### src/rtl/cdb_bus_master.sv
// Central CDB grant arbiter: picks up to two requesters per cycle (aged first, then
// round-robin) and drives a registered select address/valid per CDB plus a grant vector.
module cdb_bus_master #(
  parameter int NUM_REQ   = 8,
  parameter int AGE_LIMIT = 15
) (
  input  logic               i_clk,
  input  logic               i_reset,
  input  logic [NUM_REQ-1:0] i_req,
  input  logic [1:0]         i_bus_stall,
  output logic [1:0][7:0]    o_select_addr,
  output logic [1:0]         o_select_valid,
  output logic [NUM_REQ-1:0] o_grant
);

  localparam int IDX_W = (NUM_REQ > 1) ? $clog2(NUM_REQ) : 1;
  localparam int AGE_W = $clog2(AGE_LIMIT + 1);

  typedef logic [IDX_W-1:0] idx_t;
  typedef logic [AGE_W-1:0] age_t;

  localparam age_t AGE_MAX = age_t'(AGE_LIMIT);

  function automatic idx_t wrap_idx(input idx_t base, input int off);
    return idx_t'((int'(base) + off) % NUM_REQ);
  endfunction

  function automatic idx_t inc_idx(input idx_t idx);
    return (idx == idx_t'(NUM_REQ - 1)) ? '0 : idx_t'(idx + 1'b1);
  endfunction

  idx_t               rr_ptr, rr_ptr_nxt;
  age_t               age_q [NUM_REQ];
  age_t               age_d [NUM_REQ];

  logic [NUM_REQ-1:0] eligible, aged, rr_cand, grant_d;
  logic               any_aged;
  idx_t               aged_idx;
  logic               rr_a_vld, rr_b_vld;
  idx_t               rr_a_idx, rr_b_idx;
  logic               pick_a_vld, pick_b_vld;
  idx_t               pick_a_idx, pick_b_idx;
  logic               grant_a, grant_b, bus_a;
  logic [1:0]         valid_d;
  logic [1:0][7:0]    addr_d;

  // The current grant vector doubles as the one-cycle mask.
  always_comb begin
    // NOTE: every signal assigned here gets a default first so no latch is inferred.
    eligible = i_req & ~o_grant;
    aged     = '0;
    for (int k = 0; k < NUM_REQ; k++) begin
      aged[k] = eligible[k] && (age_q[k] == AGE_MAX);
    end
    any_aged = |aged;
    aged_idx = '0;
    for (int k = NUM_REQ - 1; k >= 0; k--) begin
      if (aged[k]) aged_idx = idx_t'(k);
    end

    rr_cand = eligible;
    if (any_aged) rr_cand[aged_idx] = 1'b0;
    rr_a_vld = 1'b0;
    rr_b_vld = 1'b0;
    rr_a_idx = '0;
    rr_b_idx = '0;
    for (int i = 0; i < NUM_REQ; i++) begin
      if (rr_cand[wrap_idx(rr_ptr, i)]) begin
        if (!rr_a_vld) begin
          rr_a_vld = 1'b1;
          rr_a_idx = wrap_idx(rr_ptr, i);
        end else if (!rr_b_vld) begin
          rr_b_vld = 1'b1;
          rr_b_idx = wrap_idx(rr_ptr, i);
        end
      end
    end

    // An aged winner takes the first slot; the second slot is always round-robin.
    pick_a_vld = any_aged | rr_a_vld;
    pick_a_idx = any_aged ? aged_idx : rr_a_idx;
    pick_b_vld = any_aged ? rr_a_vld : rr_b_vld;
    pick_b_idx = any_aged ? rr_a_idx : rr_b_idx;

    grant_a = pick_a_vld && (i_bus_stall != 2'b11);
    bus_a   = i_bus_stall[0];
    grant_b = pick_b_vld && (i_bus_stall == 2'b00);

    valid_d = '0;
    addr_d  = o_select_addr;
    grant_d = '0;
    if (grant_a) begin
      valid_d[bus_a]   = 1'b1;
      addr_d[bus_a]    = 8'(pick_a_idx);
      grant_d[pick_a_idx] = 1'b1;
    end
    if (grant_b) begin
      valid_d[1]       = 1'b1;
      addr_d[1]        = 8'(pick_b_idx);
      grant_d[pick_b_idx] = 1'b1;
    end

    rr_ptr_nxt = rr_ptr;
    if (grant_b) rr_ptr_nxt = inc_idx(pick_b_idx);
    else if (grant_a && !any_aged) rr_ptr_nxt = inc_idx(pick_a_idx);

    for (int k = 0; k < NUM_REQ; k++) begin
      if (grant_d[k] || !i_req[k]) age_d[k] = '0;
      else if (o_grant[k] || (age_q[k] == AGE_MAX)) age_d[k] = age_q[k];
      else age_d[k] = age_t'(age_q[k] + 1'b1);
    end
  end

  always_ff @(posedge i_clk or posedge i_reset) begin
    if (i_reset) begin
      o_select_addr  <= '0;
      o_select_valid <= '0;
      o_grant        <= '0;
      rr_ptr         <= '0;
      // NOTE: the age array is reset too, since a stale age would pre-empt round-robin.
      for (int k = 0; k < NUM_REQ; k++) age_q[k] <= '0;
    end else begin
      // NOTE: non-blocking assignments keep every flop sampling pre-edge values.
      o_select_addr  <= addr_d;
      o_select_valid <= valid_d;
      o_grant        <= grant_d;
      rr_ptr         <= rr_ptr_nxt;
      for (int k = 0; k < NUM_REQ; k++) age_q[k] <= age_d[k];
    end
  end

endmodule
### config.mk
export PLATFORM = asap7
export DESIGN_NAME = cdb_bus_master
export DESIGN_NICKNAME = d
export VERILOG_FILES = /design/src/rtl/cdb_bus_master.sv
export SDC_FILE = /design/constraint.sdc
export NUM_CORES = 1
export LEC_CHECK = 0
export ABC_AREA = 1
export BUFFER_PORTS_ARGS = -buffer_cell BUFx2_ASAP7_75t_R
export CORE_ASPECT_RATIO = 0.6
export CORE_UTILIZATION = 60
export CORNER = WC
export DETAILED_ROUTE_END_ITERATION = 16
export PLACE_DENSITY = 0.81
export SETUP_SLACK_MARGIN = 2.0
export SYNTH_ARGS = -nofsm -noshare
export SYNTH_HDL_FRONTEND = slang
export SYNTH_SLANG_ARGS = --single-unit
### constraint.sdc
# times in ps, capacitances in fF
create_clock -name i_clk -period 2950 [get_ports i_clk]
set_input_delay 0 -clock i_clk [delete_from_list [all_inputs] [get_ports i_clk]]
set_output_delay 0 -clock i_clk [all_outputs]
set_load 3 [all_outputs]
### asap7_excerpts/config.mk
# Some lines of asap7/config.mk
# A value set with ?= is a default, which the design's own settings replace.
export DONT_USE_CELLS          = *x1p*_ASAP7* *xp*_ASAP7*
export DONT_USE_CELLS          += SDF* ICG*
export IO_PLACER_H             ?= M4
export IO_PLACER_V             ?= M5
export PLACE_DENSITY ?= 0.60
export MIN_ROUTING_LAYER       ?= M2
export MIN_CLK_ROUTING_LAYER   ?= M4
export MAX_ROUTING_LAYER       ?= M7
### asap7_excerpts/tech.lef
# Some lines of asap7/lef/asap7_tech_1x_201209.lef
LAYER M1
  TYPE ROUTING ;
  DIRECTION VERTICAL ;
  PITCH 0.036 ;
  WIDTH 0.018 ;
END M1
LAYER M2
  TYPE ROUTING ;
  DIRECTION HORIZONTAL ;
  WIDTH 0.018 ;
  PITCH 0.045 0.036 ;
END M2
LAYER M3
  TYPE ROUTING ;
  DIRECTION VERTICAL ;
  PITCH 0.036 ;
  WIDTH 0.018 ;
END M3
LAYER M4
  TYPE ROUTING ;
  DIRECTION HORIZONTAL ;
  PITCH 0.048 ;
  WIDTH 0.024 ;
END M4
LAYER M5
  TYPE ROUTING ;
  DIRECTION VERTICAL ;
  PITCH 0.048 ;
  WIDTH 0.024 ;
END M5
LAYER M6
  TYPE ROUTING ;
  DIRECTION HORIZONTAL ;
  PITCH 0.064 ;
  WIDTH 0.032 ;
END M6
LAYER M7
  TYPE ROUTING ;
  DIRECTION VERTICAL ;
  PITCH 0.064 ;
  WIDTH 0.032 ;
  TYPE ROUTING ;
  DIRECTION VERTICAL ;
END M7
# Some lines of asap7/lef/asap7sc7p5t_28_R_1x_220121a.lef
SITE asap7sc7p5t
  CLASS CORE ;
  SIZE 0.054 BY 0.270 ;
END asap7sc7p5t
### asap7_excerpts/setRC.tcl
# Some lines of asap7/setRC.tcl
# Resistance in kohm and capacitance in fF, per um of wire. Final timing uses extracted values instead.
set_layer_rc -layer M2 -resistance 4.62311E-02 -capacitance 1.84542E-01
set_layer_rc -layer M3 -resistance 3.63251E-02 -capacitance 1.53955E-01
set_layer_rc -layer M4 -resistance 2.03083E-02 -capacitance 1.89434E-01
set_layer_rc -layer M5 -resistance 1.93005E-02 -capacitance 1.71593E-01
set_layer_rc -layer M6 -resistance 1.18619E-02 -capacitance 1.76146E-01
set_layer_rc -layer M7 -resistance 1.25311E-02 -capacitance 1.47030E-01
set_wire_rc -signal -resistance 3.23151E-02 -capacitance 1.73323E-01
set_wire_rc -clock -resistance 5.13971E-02 -capacitance 1.44549E-01
### asap7_excerpts/cells.lib
/* Excerpt of the cell library that the flow read, with its values unchanged. Cells: for some kinds
   of gate, the type with the most instances after synthesis of run 1. Some cells of the worst setup
   path after synthesis of run 1 are included. Delay tables are given for some arcs of that path,
   cut to the rows and columns near its slews and loads. Further tables are examples, with their
   first few index points only. Units and nominal conditions, the same in each file, are given once.
   Other cells, attributes and tables are omitted. */
/* asap7/lib/NLDM/asap7sc7p5t_AO_RVT_SS_nldm_211120.lib.gz */
library (asap7sc7p5t_AO_RVT_SS_nldm_211120) {
  delay_model : table_lookup;
  capacitive_load_unit (1,ff);
  leakage_power_unit : "1pW";
  time_unit : "1ps";
  voltage_unit : "1V";
  input_threshold_pct_fall : 50;
  input_threshold_pct_rise : 50;
  nom_temperature : 100;
  nom_voltage : 0.63;
  output_threshold_pct_fall : 50;
  output_threshold_pct_rise : 50;
  slew_lower_threshold_pct_fall : 10;
  slew_lower_threshold_pct_rise : 10;
  slew_upper_threshold_pct_fall : 90;
  slew_upper_threshold_pct_rise : 90;
  operating_conditions (PVT_0P63V_100C) {
    process : 1;
    temperature : 100;
    voltage : 0.63;
  }
  lu_table_template (delay_template_7x7_x1) {
    variable_1 : input_net_transition;
    variable_2 : total_output_net_capacitance;
  }
  power_lut_template (power_template_7x7_x1) {
    variable_1 : input_transition_time;
    variable_2 : total_output_net_capacitance;
  }
  cell (AOI21x1_ASAP7_75t_R) {
    area : 0.11664;
    leakage_power () {
      value : 1808.77;
    }
    pin (Y) {
      direction : output;
      function : "(!A1 * !B) + (!A2 * !B)";
      timing () {
        related_pin : "A2";
        timing_sense : negative_unate;
        timing_type : combinational;
        cell_rise (delay_template_7x7_x1) {
          index_1 ("10, 20, 40, 80");
          index_2 ("0.72, 1.44, 2.88, 5.76, 11.52");
          values ( \
            "16.2542, 20.8773, 30.0598, 48.3105, 84.7338", \
            "18.8221, 23.4439, 32.6812, 50.951, 87.3792", \
            "22.8421, 28.1972, 37.7186, 55.9967, 92.5412", \
            "28.2825, 34.9589, 46.445, 66.3129, 102.806" \
          );
        }
      }
      internal_power () {
        related_pin : "B";
        when : "(!A1 * !A2)";
        rise_power (power_template_7x7_x1) {
          index_1 ("5, 10");
          index_2 ("0.36, 0.72, 1.44");
          values ( \
            "0.200652, 0.203109, 0.205499", \
            "0.197194, 0.198497, 0.201879" \
          );
        }
      }
    }
    pin (A1) {
      direction : input;
      capacitance : 1.02945;
      rise_capacitance : 1.02081;
      fall_capacitance : 1.02945;
    }
    pin (A2) {
      direction : input;
      capacitance : 0.885352;
      rise_capacitance : 0.885352;
      fall_capacitance : 0.883103;
    }
    pin (B) {
      direction : input;
      capacitance : 1.06635;
      rise_capacitance : 1.06635;
      fall_capacitance : 1.06424;
    }
  }
}
/* asap7/lib/NLDM/asap7sc7p5t_INVBUF_RVT_SS_nldm_220122.lib.gz */
library (asap7sc7p5t_INVBUF_RVT_SS_nldm_211120) {
  lu_table_template (delay_template_7x7_x1) {
    variable_1 : input_net_transition;
    variable_2 : total_output_net_capacitance;
  }
  cell (INVx1_ASAP7_75t_R) {
    area : 0.04374;
    leakage_power () {
      value : 707.158;
    }
    pin (Y) {
      direction : output;
      function : "!A";
      timing () {
        related_pin : "A";
        timing_sense : negative_unate;
        timing_type : combinational;
        cell_rise (delay_template_7x7_x1) {
          index_1 ("10, 20, 40");
          index_2 ("0.72, 1.44, 2.88");
          values ( \
            "11.7055, 16.4251, 25.6911", \
            "15.21, 20.0288, 29.3156", \
            "20.1677, 26.8262, 36.9058" \
          );
        }
      }
    }
    pin (A) {
      direction : input;
      capacitance : 0.578766;
      rise_capacitance : 0.578766;
      fall_capacitance : 0.578112;
    }
  }
}
/* asap7/lib/NLDM/asap7sc7p5t_SEQ_RVT_SS_nldm_220123.lib */
library (asap7sc7p5t_SEQ_RVT_SS_nldm_220123) {
  lu_table_template (delay_template_7x7) {
    variable_1 : input_net_transition;
    variable_2 : total_output_net_capacitance;
  }
  cell (DFFASRHQNx1_ASAP7_75t_R) {
    area : 0.37908;
    pin (QN) {
      direction : output;
      function : "IQN";
      timing () {
        related_pin : "CLK";
        timing_sense : non_unate;
        timing_type : rising_edge;
        cell_fall (delay_template_7x7) {
          index_1 ("5, 10");
          index_2 ("1.44, 2.88");
          values ( \
            "89.6984, 103.894", \
            "91.5516, 105.75" \
          );
        }
      }
    }
    pin (CLK) {
      direction : input;
      capacitance : 0.433982;
      rise_capacitance : 0.433982;
      fall_capacitance : 0.433396;
    }
    pin (D) {
      direction : input;
      capacitance : 0.527811;
      rise_capacitance : 0.527811;
      fall_capacitance : 0.521693;
    }
    pin (RESETN) {
      direction : input;
      capacitance : 0.704025;
      rise_capacitance : 0.704025;
      fall_capacitance : 0.701066;
    }
    pin (SETN) {
      direction : input;
      capacitance : 1.02641;
      rise_capacitance : 1.02641;
      fall_capacitance : 1.0259;
    }
    ff (IQN,IQNN) {
      clear : "!SETN";
      clocked_on : "CLK";
      next_state : "!D";
      preset : "!RESETN";
    }
  }
}
/* asap7/lib/NLDM/asap7sc7p5t_SIMPLE_RVT_SS_nldm_211120.lib.gz */
library (asap7sc7p5t_SIMPLE_RVT_SS_nldm_211120) {
  lu_table_template (delay_template_7x7_x1) {
    variable_1 : input_net_transition;
    variable_2 : total_output_net_capacitance;
  }
  cell (NAND2x1_ASAP7_75t_R) {
    area : 0.08748;
    leakage_power () {
      value : 1019.9;
    }
    pin (Y) {
      direction : output;
      function : "(!A) + (!B)";
    }
    pin (A) {
      direction : input;
      capacitance : 0.924899;
      rise_capacitance : 0.924899;
      fall_capacitance : 0.89242;
    }
    pin (B) {
      direction : input;
      capacitance : 0.924444;
      rise_capacitance : 0.924352;
      fall_capacitance : 0.924444;
    }
  }
  cell (NAND2x2_ASAP7_75t_R) {
    area : 0.1458;
    pin (Y) {
      direction : output;
      function : "(!A) + (!B)";
      timing () {
        related_pin : "B";
        timing_sense : negative_unate;
        timing_type : combinational;
        cell_fall (delay_template_7x7_x1) {
          index_1 ("20, 40, 80");
          index_2 ("1.44, 2.88, 5.76");
          values ( \
            "13.8464, 17.4987, 23.9014", \
            "17.7914, 22.8616, 30.7435", \
            "22.7876, 29.7979, 40.5806" \
          );
        }
      }
    }
    pin (A) {
      direction : input;
      capacitance : 1.79122;
      rise_capacitance : 1.79122;
      fall_capacitance : 1.73033;
    }
    pin (B) {
      direction : input;
      capacitance : 1.91095;
      rise_capacitance : 1.91095;
      fall_capacitance : 1.90864;
    }
  }
  cell (NOR2x2_ASAP7_75t_R) {
    area : 0.1458;
    pin (Y) {
      direction : output;
      function : "(!A * !B)";
      timing () {
        related_pin : "B";
        timing_sense : negative_unate;
        timing_type : combinational;
        cell_rise (delay_template_7x7_x1) {
          index_1 ("10, 20, 40");
          index_2 ("2.88, 5.76, 11.52");
          values ( \
            "18.5848, 27.926, 46.3576", \
            "21.4803, 30.8185, 49.2726", \
            "27.0768, 37.1449, 55.6709" \
          );
        }
      }
    }
    pin (A) {
      direction : input;
      capacitance : 1.81013;
      rise_capacitance : 1.75854;
      fall_capacitance : 1.81013;
    }
    pin (B) {
      direction : input;
      capacitance : 1.92722;
      rise_capacitance : 1.92722;
      fall_capacitance : 1.9247;
    }
  }
}
Yosys cells after proc, flatten, opt, wreduce, memory -nomap -nowiden
Index checks and enable logic that the tools add are counted.
- input port bits: 12
- output and inout port bits: 26
- logic and storage cells: 237
- flip-flop bits (word level): 61
- add/sub/neg operators: 17
- reduce and logical (&&, ||, !) cells: 44
- bitwise gates (word level): 6
- eq/ne operators: 19
- multiplexer cells: 122
- order comparisons: 16
- operators by type and width (cell ; number):
    3-bit two-way mux ; 49
    4-bit two-way mux ; 16
    3-bit by 4-bit < comparator with 1-bit output, second input constant ; 11
    8-bit two-way mux ; 5
    1-bit two-way mux ; 36
    4-bit by 1-bit adder with 4-bit output, second input constant ; 8
    4-bit equality test, second input constant ; 8
    1-bit binary-select mux with 3-bit select ; 8
    2-bit != test, second input constant ; 9
    8-bit bitwise AND ; 2
    16-bit bitwise mux ; 1
    1-bit logical OR ; 16
    16-bit two-way mux ; 1
    8-bit NOT ; 2
    1-bit logical AND ; 15
    3-bit adder, second input constant ; 4
    3-bit by 1-bit adder with 3-bit output, second input constant ; 3
    1-bit demux with 3-bit select ; 3
    3-bit by 1-bit >= comparator with 1-bit output, second input constant ; 3
    1-bit zero test ; 9
    8-bit demux with 1-bit select ; 1
    8-bit bitwise OR ; 1
    8-bit OR reduction ; 1
    3-bit by 2-bit adder with 3-bit output, second input constant ; 2
    other kinds (8) ; 10

Depth between registers and ports, before layout
Gate-level depths: netlist of run 1.
- depth in word-level cells: 50
- mapped depth: 28
- mapped depth without buffers: 28

Least setup slack after synthesis of run 1
No wires, ideal clock.
- path type: register -> register
- from: register o_grant[2]
- to: register age_q[12] (netlist bit)
- required time: 2910.7 ps
- path buffers: 0
- clock period less this slack: 981.2 ps
- arrival time: 942.0 ps
- setup time: 39.3 ps
- cell stages (with the launch flop): 27
- path slack: 1968.8 ps
- cells stage by stage: DFFASRHQNx1 > NAND2x1 > INVx1 > AND3x4 > INVx1 > OAI21x1 > AOI21x1 > AOI21x1 > NAND2x1 > AOI21x1 > OAI21x1 > NAND2x2 > NOR2x2 > NAND2x2 > NOR2x2 > NAND2x2 > NOR2x2 > INVx2 > AOI21x1 > NOR2x1 > AOI21x1 > AOI21x1 > INVx2 > NOR2x1 > NAND2x1 > OAI21x1 > NOR3x1
- cells in the longest elaborated chain, start to end: 45
- elaborated cells between the ends (all ways): 110
- those cells by class: order compare (6); eq/ne (1); mux (89); bitwise (6); reduce/logical (8)
- RTL lines (element ; line ; text):
    start, declared ; 13 ; output logic [NUM_REQ-1:0] o_grant
    start signal, assigned ; 126 ; o_grant <= grant_d;
    8-bit NOT * ; 50 ; eligible = i_req & ~o_grant;
    8-bit bitwise AND * ; 50 ;
    1-bit logical AND ; 53 ; aged[k] = eligible[k] && (age_q[k] == AGE_MAX);
    3-bit two-way mux (3 in a row) ; 58 ; if (aged[k]) aged_idx = idx_t'(k);
    3-bit by 4-bit < comparator with 1-bit output (implied by the code) or 3-bit by 1-bit >= comparator with 1-bit output (tied branches) ; 62 ; if (any_aged) rr_cand[aged_idx] = 1'b0;
    1-bit logical AND (implied by the code) ; 62 ;
    1-bit two-way mux (implied by the code) ; 62 ;
    1-bit demux with 3-bit select ; 62 ;
    (+28 left out) ; n/a ;
    1-bit logical AND (implied by the code) ; 100 ; grant_d[pick_b_idx] = 1'b1;
    1-bit two-way mux (implied by the code) ; 100 ;
    1-bit demux with 3-bit select ; 100 ;
    8-bit bitwise OR (no source line) ; n/a ;
    8-bit two-way mux * ; 97 ; if (grant_b) begin
    via grant_d[4] ; 36 ; logic [NUM_REQ-1:0] eligible, aged, rr_cand, grant_d;
    1-bit logical OR * ; 108 ; if (grant_d[k] || !i_req[k]) age_d[k] = '0;
    2-bit != test (no source line) or 4-bit two-way mux (tied branches) ; n/a ;
    end, declared ; 33 ; age_t age_q [NUM_REQ];
Mark *: on every way through the listed nets, which the timed path passes. The rest lies on a longest branch. The select of a mux whose other input is x is not followed.
A chain may end at the register's enable or synchronous reset.

Worst setup path in the final report of run 1
- from: register o_grant[2]
- to: register age_q[10] (netlist bit)
Same word-level chain as after synthesis.

The excerpt's cells in the synthesized netlist of run 1
- cells by type (cell type ; number ; area of all instances (um^2)):
    INVx1 ; 84 ; 3.674
    NAND2x1 ; 80 ; 6.998
    AOI21x1 ; 61 ; 7.115
    DFFASRHQNx1 ; 51 ; 19.333
    NAND2x2 ; 11 ; 1.604
    NOR2x2 ; 11 ; 1.604
    types not in the excerpt (25) ; 316 ; 34.555
    all cells ; 614 ; 74.883

Worst setup path after synthesis of run 1, arc by arc
No wires, ideal clock.
- path type: register -> register
- launch clock arrival: 0.0 ps
- arcs (cell type ; timing arc ; edges ; input transition (ps) ; fanout ; load (fF) ; arc delay (ps)):
    DFFASRHQNx1 ; CLK to QN ; rise to fall ; 0.0 ; 3 ; 2.50 ; 98.3
    NAND2x1 ; A to Y ; fall to rise ; 56.1 ; 2 ; 1.65 ; 38.7
    INVx1 ; A to Y ; rise to fall ; 43.8 ; 2 ; 2.05 ; 28.1
    AND3x4 ; C to Y ; fall to fall ; 30.4 ; 4 ; 4.47 ; 53.2
    INVx1 ; A to Y ; fall to rise ; 22.7 ; 1 ; 1.17 ; 19.0
    OAI21x1 ; B to Y ; rise to fall ; 23.3 ; 1 ; 0.88 ; 17.9
    AOI21x1 ; A2 to Y ; fall to rise ; 19.0 ; 7 ; 6.35 ; 54.4
    AOI21x1 ; A2 to Y ; rise to fall ; 99.0 ; 2 ; 1.85 ; 34.3
    NAND2x1 ; B to Y ; fall to rise ; 39.4 ; 2 ; 1.53 ; 29.8
    AOI21x1 ; A1 to Y ; rise to fall ; 40.5 ; 2 ; 1.57 ; 26.1
    OAI21x1 ; A1 to Y ; fall to rise ; 28.9 ; 3 ; 3.99 ; 43.3
    NAND2x2 ; B to Y ; rise to fall ; 68.9 ; 4 ; 4.35 ; 32.9
    (+3 left out) ; n/a ; n/a ; n/a ; n/a ; n/a ; n/a
    NAND2x2 ; B to Y ; rise to fall ; 60.8 ; 2 ; 2.88 ; 26.5
    NOR2x2 ; B to Y ; fall to rise ; 30.4 ; 7 ; 6.56 ; 36.7
    INVx2 ; A to Y ; rise to fall ; 61.0 ; 3 ; 2.94 ; 27.5
    AOI21x1 ; A2 to Y ; fall to rise ; 28.9 ; 1 ; 0.91 ; 21.9
    NOR2x1 ; A to Y ; rise to fall ; 33.6 ; 1 ; 0.88 ; 22.7
    AOI21x1 ; A2 to Y ; fall to rise ; 21.7 ; 2 ; 1.81 ; 26.2
    AOI21x1 ; A2 to Y ; rise to fall ; 40.0 ; 5 ; 4.34 ; 36.1
    INVx2 ; A to Y ; fall to rise ; 55.7 ; 5 ; 3.93 ; 33.8
    NOR2x1 ; B to Y ; rise to fall ; 41.3 ; 2 ; 1.82 ; 28.3
    NAND2x1 ; A to Y ; fall to rise ; 47.1 ; 1 ; 1.17 ; 32.4
    OAI21x1 ; B to Y ; rise to fall ; 35.1 ; 5 ; 5.45 ; 42.6
    NOR3x1 ; A to Y ; fall to rise ; 61.1 ; 1 ; 0.53 ; 21.6
- arrival time: 942.0 ps
- required time: 2910.7 ps
- path slack: 1968.8 ps

==> impl_results.md, run 1 <==
- Status: finished, final reports clean
- Hold Fails Final Rpt: 0
- Wire length on M3: 660 um
- Syn Area/Cell: 0.122 um2
- TNS Setup: 0 ps
- Pre-Repair DR Iteration Count: 4
- Final Critical Period: 1143 ps
- Chip height: 10.7 um
- Startpoint types: flop
- DR top layer: M6
- Placed Cells: 745
- Worst skew pair latency: 87 ps
- Post-layout util: 68.4%
- Post-synthesis sequential area ratio: 25.8%
- Main synth FF type: DFFASRHQNx1
- Unrepaired setup endpoints after global routing: false
- Top cells by count, synth: 84 x INVx1, 80 x NAND2x1, 61 x AOI21x1, 61 x NOR2x1, 57 x OAI21x1
- Max-slew violation count: 0
- Worst-path fanout max: 7
- Inserted Diodes: 0
- Gr ovfl total: 0
- Cell Count, Final, Fillers Out: 770
- Maximum clock frequency: 875 MHz
- Setup Fix Bufs, Post-CTS: 0
- Wl on M2: 581 um
- M4 wire len: 205 um
- Total core area: 120 um2
- Clk buf depth: 2
- Via Count: 5448
- # resized after CTS: 0
- WL/cell: 1.90 um
- Final nets: 719
- Initial Util: 62.3%
- Slowest cell on crit path: DFFASRHQNx1
- Fraction of layout cells with a size suffix above 1: 21.5%
- Synthesized area: 74.9 um2
- Ys async rst share: 100%
- Share of the synthesized area in the top cell type: 25.8%
- Drt via density: 7.08
- Die area: 175 um2
- I/O Buffers: 27
- Crit Path Class: flop to flop
- Top cells by area, synth: DFFASRHQNx1 26%, AOI21x1 9.5%, NAND2x1 9.3%
- Measured slew at the worst slew-check pin: 228 ps
- Critical Path AT: 1199 ps
- Dpl hpwl: 1220 um
- Vias in the first global route: 5018
- Iter 0 DRT Violations: 111
- Cells after synthesis: 614
- Hold Path Class: input port to flop
- CTS tree: done
- CP most frequent cell: AOI21x1
- Std-Cell Rows: 31
- Max-cap viol count: 0
- Syn-to-layout area delta: 9.89%
- Crit end category: flop
- Yosys cell types: 31
- Gr usage total: 10.6%
- Clock Pin Slew Worst Setup and Hold Paths: 45 ps
- Final wirelength: 1470 um
- Final setup fails: 0
- Largest net degree at the start of global routing: 27
- Ports: 38
- CP max stage delay: 118 ps
- Final ANT Viol Nets: 0
- Synth warnings: 1
- Final worst-path cycle share: 38.7%
- Leading area contributor after synthesis: DFFASRHQNx1
- Num CTS Buffers: 5
- Most common cell in the netlist: INVx1
- Register bit count reported by yosys: 51
- Required @ worst endpoint: 3005 ps
- Wire length of the first global-routing pass: 2380 um
- Root buffer cell: BUFx4
- Num Clock Sinks: 51
- Htree depth: 2
- Skew final: 6.03 ps
- Drt drc: 0
- RePlAce Congestion: 0.582
- Die span in x: 16.4 um
- Slew HR: 28.9%
-- flip-flops by register name, indices dropped and copies added (netlist names) --
signal	count
age_q	32
o_grant	8
o_select_addr	6
o_select_valid	2
rr_ptr	3
-- cell usage in the layout (no fill, tap or decap) --
cell type / instances
INVx1: 82
NAND2x1: 80
NOR2x1: 61
AOI21x1: 61
OAI21x1: 57
DFFASRHQNx1: 51
TIEHIx1: 51
BUFx2: 47
NOR3x1: 33
AO21x1: 29
INVx2: 19
AND3x1: 16
AND2x2: 16
XOR2x2: 14
OA21x2: 12
NAND2x2: 11
NOR2x2: 11
TIELOx1: 10
OR3x1: 8
NAND3x1: 5
AOI22x1: 5
BUFx4: 5
AND3x4: 4
NAND3x2: 4
XNOR2x2: 3
AOI211x1: 2
OR2x2: 2
OR4x1: 2
OAI22x1: 2
BUFx10: 2
INVx3: 1
AO22x1: 1
INVx6: 1
-- layout make-up --
class                      count  area, um2
multi-input combinational    439       49.3
fill                         618       37.9
tie                           61       2.67
tap                           62       1.81
timing repair buffer          47       3.43
sequential                    51       19.3
inverter                     102       4.77
clock inverter                 1      0.117
clock buffer                   7      0.919
-- routing by layer --
layer / GRT usage (%) / up-vias
M7: 0 / -
M6: 0 / 0
M5: 0.972 / 2
M4: 3.85 / 21
M3: 19.8 / 368
M2: 27.0 / 2966
M1: - / 2091
-- final timing paths --
kind	startpoint	end	slack, ps	cells after the start
setup / recovery	o_grant[2]$_DFF_PP0_	age_q[10]$_DFFE_PP0P_	1807	26
hold / removal	i_bus_stall[1]	o_select_valid[1]$_DFF_PP0_	0.5	4
setup reg to reg	o_grant[2]$_DFF_PP0_	age_q[10]$_DFFE_PP0P_	1807	26
hold reg to reg	age_q[3]$_DFFE_PP0P_	age_q[3]$_DFFE_PP0P_	96	1
max in group asynchronous	i_reset	age_q[3]$_DFFE_PP0P_	2763	5
min in group asynchronous	i_reset	age_q[31]$_DFFE_PP0P_	3	4
-- critical path: cells and delay by family (launching register included) --
kind            cells  cell delay (ps)
simple gates       13              491
compound gates      9              357
buf+inv             4              134
flops               1              118
-- stage by stage --
step | instance area, um2 | hold slack [ps] | setup slack (ps)
after floorplan | 77.5 | 9.43 | 1969
after global placement | 80.0 | 52.3 | 1849
after detailed placement | 80.0 | 53.8 | 1829
after CTS | 82.3 | 0.857 | 1825
after global routing | 82.3 | 0.968 | 1772
final | 82.3 | 0.536 | 1807
-- timing repair --
| action | CTS | global route |
|---|---|---|
| hold buffers | 17 | 0 |
| endpoints found under the hold margin | 63 | 0 |
| setup endpoints to repair | 0 | 0 |
-- cells by family (layout without fill, tap and decap cells) --
| logic type | after synthesis | in the layout | share of synthesized area, % |
|---|---|---|---|
| and+or+nand+nor | 253 | 253 | 36.7 |
| buffers and inverters | 122 | 157 | 8.29 |
| AOI/OAI and AO/OA | 169 | 169 | 25.4 |
| DFF | 51 | 51 | 25.8 |
| xor gates and xnor gates | 17 | 17 | 3.64 |
| other | 2 | 61 | 0.117 |
Power of run 1 is not shown: default switching activity piles up to over one toggle a cycle in this logic, so the estimate is an artifact.
==> run 2: changes to the inputs <==
==> constraint.sdc (replaced) <==
# times in ps, capacitances in fF
create_clock -name i_clk -period 1160 [get_ports i_clk]
set_input_delay 0 -clock i_clk [delete_from_list [all_inputs] [get_ports i_clk]]
set_output_delay 0 -clock i_clk [all_outputs]
set_load 3 [all_outputs]
==> run 2 against run 1 <==
Effect of this change: via count rose by 0.18%; flip-flop and latch count did not move; core utilization is 0.29 points higher; hold slack gained 0.68 ps; fmax rose by 1.8%; die area unchanged.
==> impl_results.md, run 2 (synthesized netlist as in run 1, its figures left out) <==
- RePlAce Congestion: 0.589
- Initial Util: 62.3%
- Drt via density: 7.02
- Final Critical Period: 1123 ps
- Die area: 175 um2
- Final worst-path cycle share: 96.8%
- Wire length of the first global-routing pass: 2360 um
- Most frequent cells in the layout: 82 x INVx1, 80 x NAND2x1, 61 x NOR2x1, 61 x AOI21x1, 57 x OAI21x1
- Htree depth: 2
- RR Startpoint: o_grant[2]$_DFF_PP0_
- Total core area: 120 um2
- Cell Count, Final, Fillers Out: 777
- Die span in x: 16.4 um
- Ports: 38
- Fillcell total: 621
- I/O Buffers: 27
- R2R depth: 26
- Max-cap viol count: 0
- R2r setup slk: 37 ps
- Vias in the first global route: 4934
- Final nets: 726
- Final setup fails: 0
- Crit Path Class: flop to flop
- Clock Pin Slew Worst Setup and Hold Paths: 44 ps
- Worst-path fanout max: 7
- Gr usage total: 10.4%
- Fraction of layout cells with a size suffix above 1: 22.2%
- Register area: 19.3 um2
- Status: finished, final reports clean
- Iter 0 DRT Violations: 44
- Unrepaired setup endpoints after global routing: false
- Dpl hpwl: 1200 um
- Crit end category: flop
- Hold Path Class: input port to flop
- Placed Cells: 748
- # resized after CTS: 0
- CP Capture Point: age_q[12]$_DFFE_PP0P_
- Most common cell after layout, fill and taps aside: INVx1
- Hold Fails Final Rpt: 0
- Final ANT Viol Nets: 0
- Inserted Diodes: 0
- Num CTS Buffers: 5
- Num Clock Sinks: 51
- Drt drc: 0
- Std-Cell Rows: 31
- Startpoint types: flop
- Chip height: 10.7 um
- Largest registers: age_q x32, o_grant x8, o_select_addr x6
- FF-to-FF End: age_q[12]$_DFFE_PP0P_
- Largest net degree at the start of global routing: 37
- Syn-to-layout area delta: 10.4%
- Root buffer cell: BUFx4
- Via Count: 5458
- Final wirelength: 1440 um
- Critical path startpoint: o_grant[2]$_DFF_PP0_
- Max FFs per register: 32
- Largest Register: age_q
- Pre-Repair DR Iteration Count: 4
- Measured slew at the worst slew-check pin: 245 ps
- CTS tree: done
- Maximum clock frequency: 891 MHz
- WL/cell: 1.85 um
- Clk buf depth: 2
- Multi-input logic area: 49.3 um2
- Max-slew violation count: 0
- Required @ worst endpoint: 1215 ps
- Critical Path AT: 1177 ps
- Skew final: 5.99 ps
- TNS Setup: 0 ps
- Worst skew pair latency: 87 ps
- Slew HR: 23.4%
- Gr ovfl total: 0
## run 2: metrics by stage
stage          area [um2]  util [%]  hold WS [ps]  setup slack [ps]
4_1_cts              82.4      68.6         0.549              35.0
6_report             82.6      68.7          1.22              37.4
3_3_place_gp         80.2      66.7          30.5              60.6
2_1_floorplan        77.5         -          9.43               179
5_1_grt              82.6      68.7         0.286              3.86
3_5_place_dp         80.2      66.7          31.2              46.1
## run 2: final cells by class
cell class	instances	share of cell area [%]
clock buffers	6	0.829
clock inverters	2	0.229
inverters	102	5.77
multi-input cells	439	59.6
flip-flops and latches	51	23.4
well taps	62	2.19
tie cells	61	3.23
repair buffers	54	4.76
## run 2: worst min-delay path by stage
| stage | cells after the start | to | slack (ps) | start |
|---|---|---|---|---|
| detailed placement | 2 | age_q[29]$_DFFE_PP0P_ | 31 | i_reset |
| finish | 4 | age_q[7]$_DFFE_PP0P_ | 1 | i_req[6] |
| global route | 4 | age_q[22]$_DFFE_PP0P_ | 0.3 | i_req[2] |
| global placement | 2 | age_q[29]$_DFFE_PP0P_ | 31 | i_reset |
| floorplan | 1 | o_select_valid[0]$_DFF_PP0_ | 9 | i_bus_stall[0] |
| CTS | 4 | age_q[22]$_DFFE_PP0P_ | 0.5 | i_req[2] |
## run 2: critical path: stages, from the launching register on
cell and delay, ps:
DFFASRHQNx1 120, NAND2x1 47, INVx1 33, AND3x4 57
INVx1 21, OAI21x1 19, AOI21x1 52, AOI21x1 36
NAND2x1 33, AOI21x1 31, OAI21x1 52, NAND2x2 37
NOR2x2 41, NAND2x2 36, NOR2x2 44, NAND2x2 29
NOR2x2 40, INVx2 31, AOI21x1 24, NOR2x1 30
AOI21x1 32, AOI21x1 44, INVx2 47, NOR2x1 35
NAND2x1 36, OAI21x1 48, NOR3x1 26
## run 2: repair_timing
item,in CTS,in global routing
hold buffers,18,0
endpoints found under the setup margin,0,8
setup buffers,0,3
hold endpoints to repair,54,0
## run 2: per-layer routing
layer	vias to the layer above	routed length (um)	GRT usage [%]
M2	2969	575	27.4
M7	-	0	0
M1	2105	-	-
M6	0	0	0
M5	0	19	1.21
M3	366	647	19.2
M4	18	194	2.92
Power of run 2 is left out for the same reason.
==> run 3: changes to the inputs <==
--- a/config.mk
+++ b/config.mk
@@ -7,7 +7,6 @@
 export LEC_CHECK = 0
 export ABC_AREA = 1
 export BUFFER_PORTS_ARGS = -buffer_cell BUFx2_ASAP7_75t_R
-export CORE_ASPECT_RATIO = 0.6
 export CORE_UTILIZATION = 60
 export CORNER = WC
 export DETAILED_ROUTE_END_ITERATION = 16
==> run 3 against run 2 <==
Effect of this change: count of clock-buffer cells in the layout is 1 higher; cell area is 0.88% higher; core utilization is 1.0 points lower; hold slack better by 0.73 ps; critical path depth stayed put; sequential share of layout area is 0.20 points lower; first-iteration DRC count is 120% higher; clock skew is 0.61 ps higher; largest cell class unchanged; highest routed layer unchanged.
==> impl_results.md, run 3 (synthesized netlist as in run 1, its figures left out) <==
- Status: finished, final reports clean
- Cell Count, Final, Fillers Out: 798
- Worst-path fanout max: 7
- Final wirelength: 1380 um
- Syn-to-layout area delta: 11.3%
- Max FFs per register: 32
- CP max stage delay: 115 ps
- Most frequent cells in the layout: 82 x INVx1, 80 x NAND2x1, 61 x NOR2x1, 61 x AOI21x1, 57 x OAI21x1
- Ports: 38
- Fraction of layout cells with a size suffix above 1: 22.3%
- Pre-Repair DR Iteration Count: 2
- Vias in the first global route: 5073
- Num CTS Buffers: 5
- Htree depth: 2
- CP most frequent cell: AOI21x1
- Worst skew pair latency: 86 ps
- RePlAce Congestion: 0.563
- Crit Path Class: flop to flop
- Largest registers: age_q x32, o_grant x8, o_select_addr x6
- Maximum clock frequency: 911 MHz
- Required @ worst endpoint: 1213 ps
- Measured slew at the worst slew-check pin: 246 ps
- Initial Util: 60.8%
- WL/cell: 1.73 um
- Clk buf depth: 2
- Num Clock Sinks: 51
- Slew HR: 23.1%
- Iter 0 DRT Violations: 96
- Max-cap viol count: 0
- Dpl hpwl: 1160 um
- Die area: 173 um2
- Final setup fails: 0
- Crit end category: flop
- Hold Path Class: input port to flop
- Critical Path AT: 1151 ps
- Final ANT Viol Nets: 0
- Fin Hold WS: 1.95 ps
- R2r setup slk: 62 ps
- Via Count: 5328
- Std-Cell Rows: 41
- M4 wire len: 98 um
- Placed Cells: 770
- Skew final: 6.60 ps
- Drt via density: 6.68
- Final Critical Period: 1098 ps
- Gr ovfl total: 0
- Wire length on M3: 747 um
- Final worst-path cycle share: 94.6%
- Hold Fails Final Rpt: 0
- Wire length of the first global-routing pass: 2340 um
- Gr usage total: 10.0%
- Startpoint types: flop
- Clock Pin Slew Worst Setup and Hold Paths: 44 ps
- Total core area: 123 um2
- TNS Setup: 0 ps
- Largest net degree at the start of global routing: 37
- Drt drc: 0
- Root buffer cell: BUFx4
- Final nets: 727
- Largest Register: age_q
- CTS tree: done
- I/O Buffers: 27
- Most common cell after layout, fill and taps aside: INVx1
- Unrepaired setup endpoints after global routing: false
- Chip height: 13.2 um
- # resized after CTS: 0
- Wl on M2: 517 um
- Slowest cell on crit path: DFFASRHQNx1
- Max-slew violation count: 0
- Die span in x: 13.2 um
- Inserted Diodes: 0
-- run 3: worst paths after layout --
path,cells past startpoint,start,endpoint
worst max-delay path,26,o_grant[2]$_DFF_PP0_,age_q[15]$_DFFE_PP0P_
worst min-delay path,4,i_req[1],age_q[25]$_DFFE_PP0P_
worst max register to register,26,o_grant[2]$_DFF_PP0_,age_q[15]$_DFFE_PP0P_
worst min register to register,1,age_q[3]$_DFFE_PP0P_,age_q[3]$_DFFE_PP0P_
max in group asynchronous,5,i_reset,rr_ptr[1]$_DFFE_PP0P_
min in group asynchronous,5,i_reset,age_q[10]$_DFFE_PP0P_
-- run 3: metrics by stage --
step / cell area [um2] / setup WS, ps / util (%)
after floorplan: 77.5 / 179 / -
after global placement: 81.0 / 75.0 / 65.7
after detailed placement: 81.0 / 56.6 / 65.7
after CTS: 83.0 / 51.5 / 67.4
after global routing: 83.4 / 13.5 / 67.7
final: 83.4 / 62.1 / 67.7
-- run 3: metal layers --
| layer | up-vias | GRT usage (%) | part of all wire (%) |
|---|---|---|---|
| M7 | - | 0 | 0 |
| M2 | 2953 | 22.7 | 37 |
| M1 | 2107 | - | - |
| M3 | 244 | 22.2 | 54 |
| M6 | 0 | 0 | 0 |
| M4 | 24 | 1.95 | 7.1 |
| M5 | 0 | 1.37 | 1.2 |
-- run 3: final cells by class --
type | instances | area (um2)
tie | 61 | 2.67
clock inverter | 1 | 0.0875
timing repair buffer | 55 | 4.08
sequential | 51 | 19.3
inverter | 102 | 4.77
multi-input combinational | 439 | 49.3
clock buffer | 7 | 0.787
tap | 82 | 2.39
fill | 647 | 39.8
-- run 3: critical path: cells and delay by family (launching register included) --
| kind | cells | cell delay [ps] |
|---|---|---|
| buf+inv | 3 | 110 |
| simple gates | 16 | 575 |
| compound gates | 7 | 255 |
| flops | 1 | 115 |
-- run 3: repair_timing --
action | in CTS | in global routing
endpoints found under the hold margin | 53 | 0
hold buffers | 16 | 0
setup buffers | 0 | 4
endpoints found under the setup margin | 0 | 8
Power of run 3 is left out for the same reason.
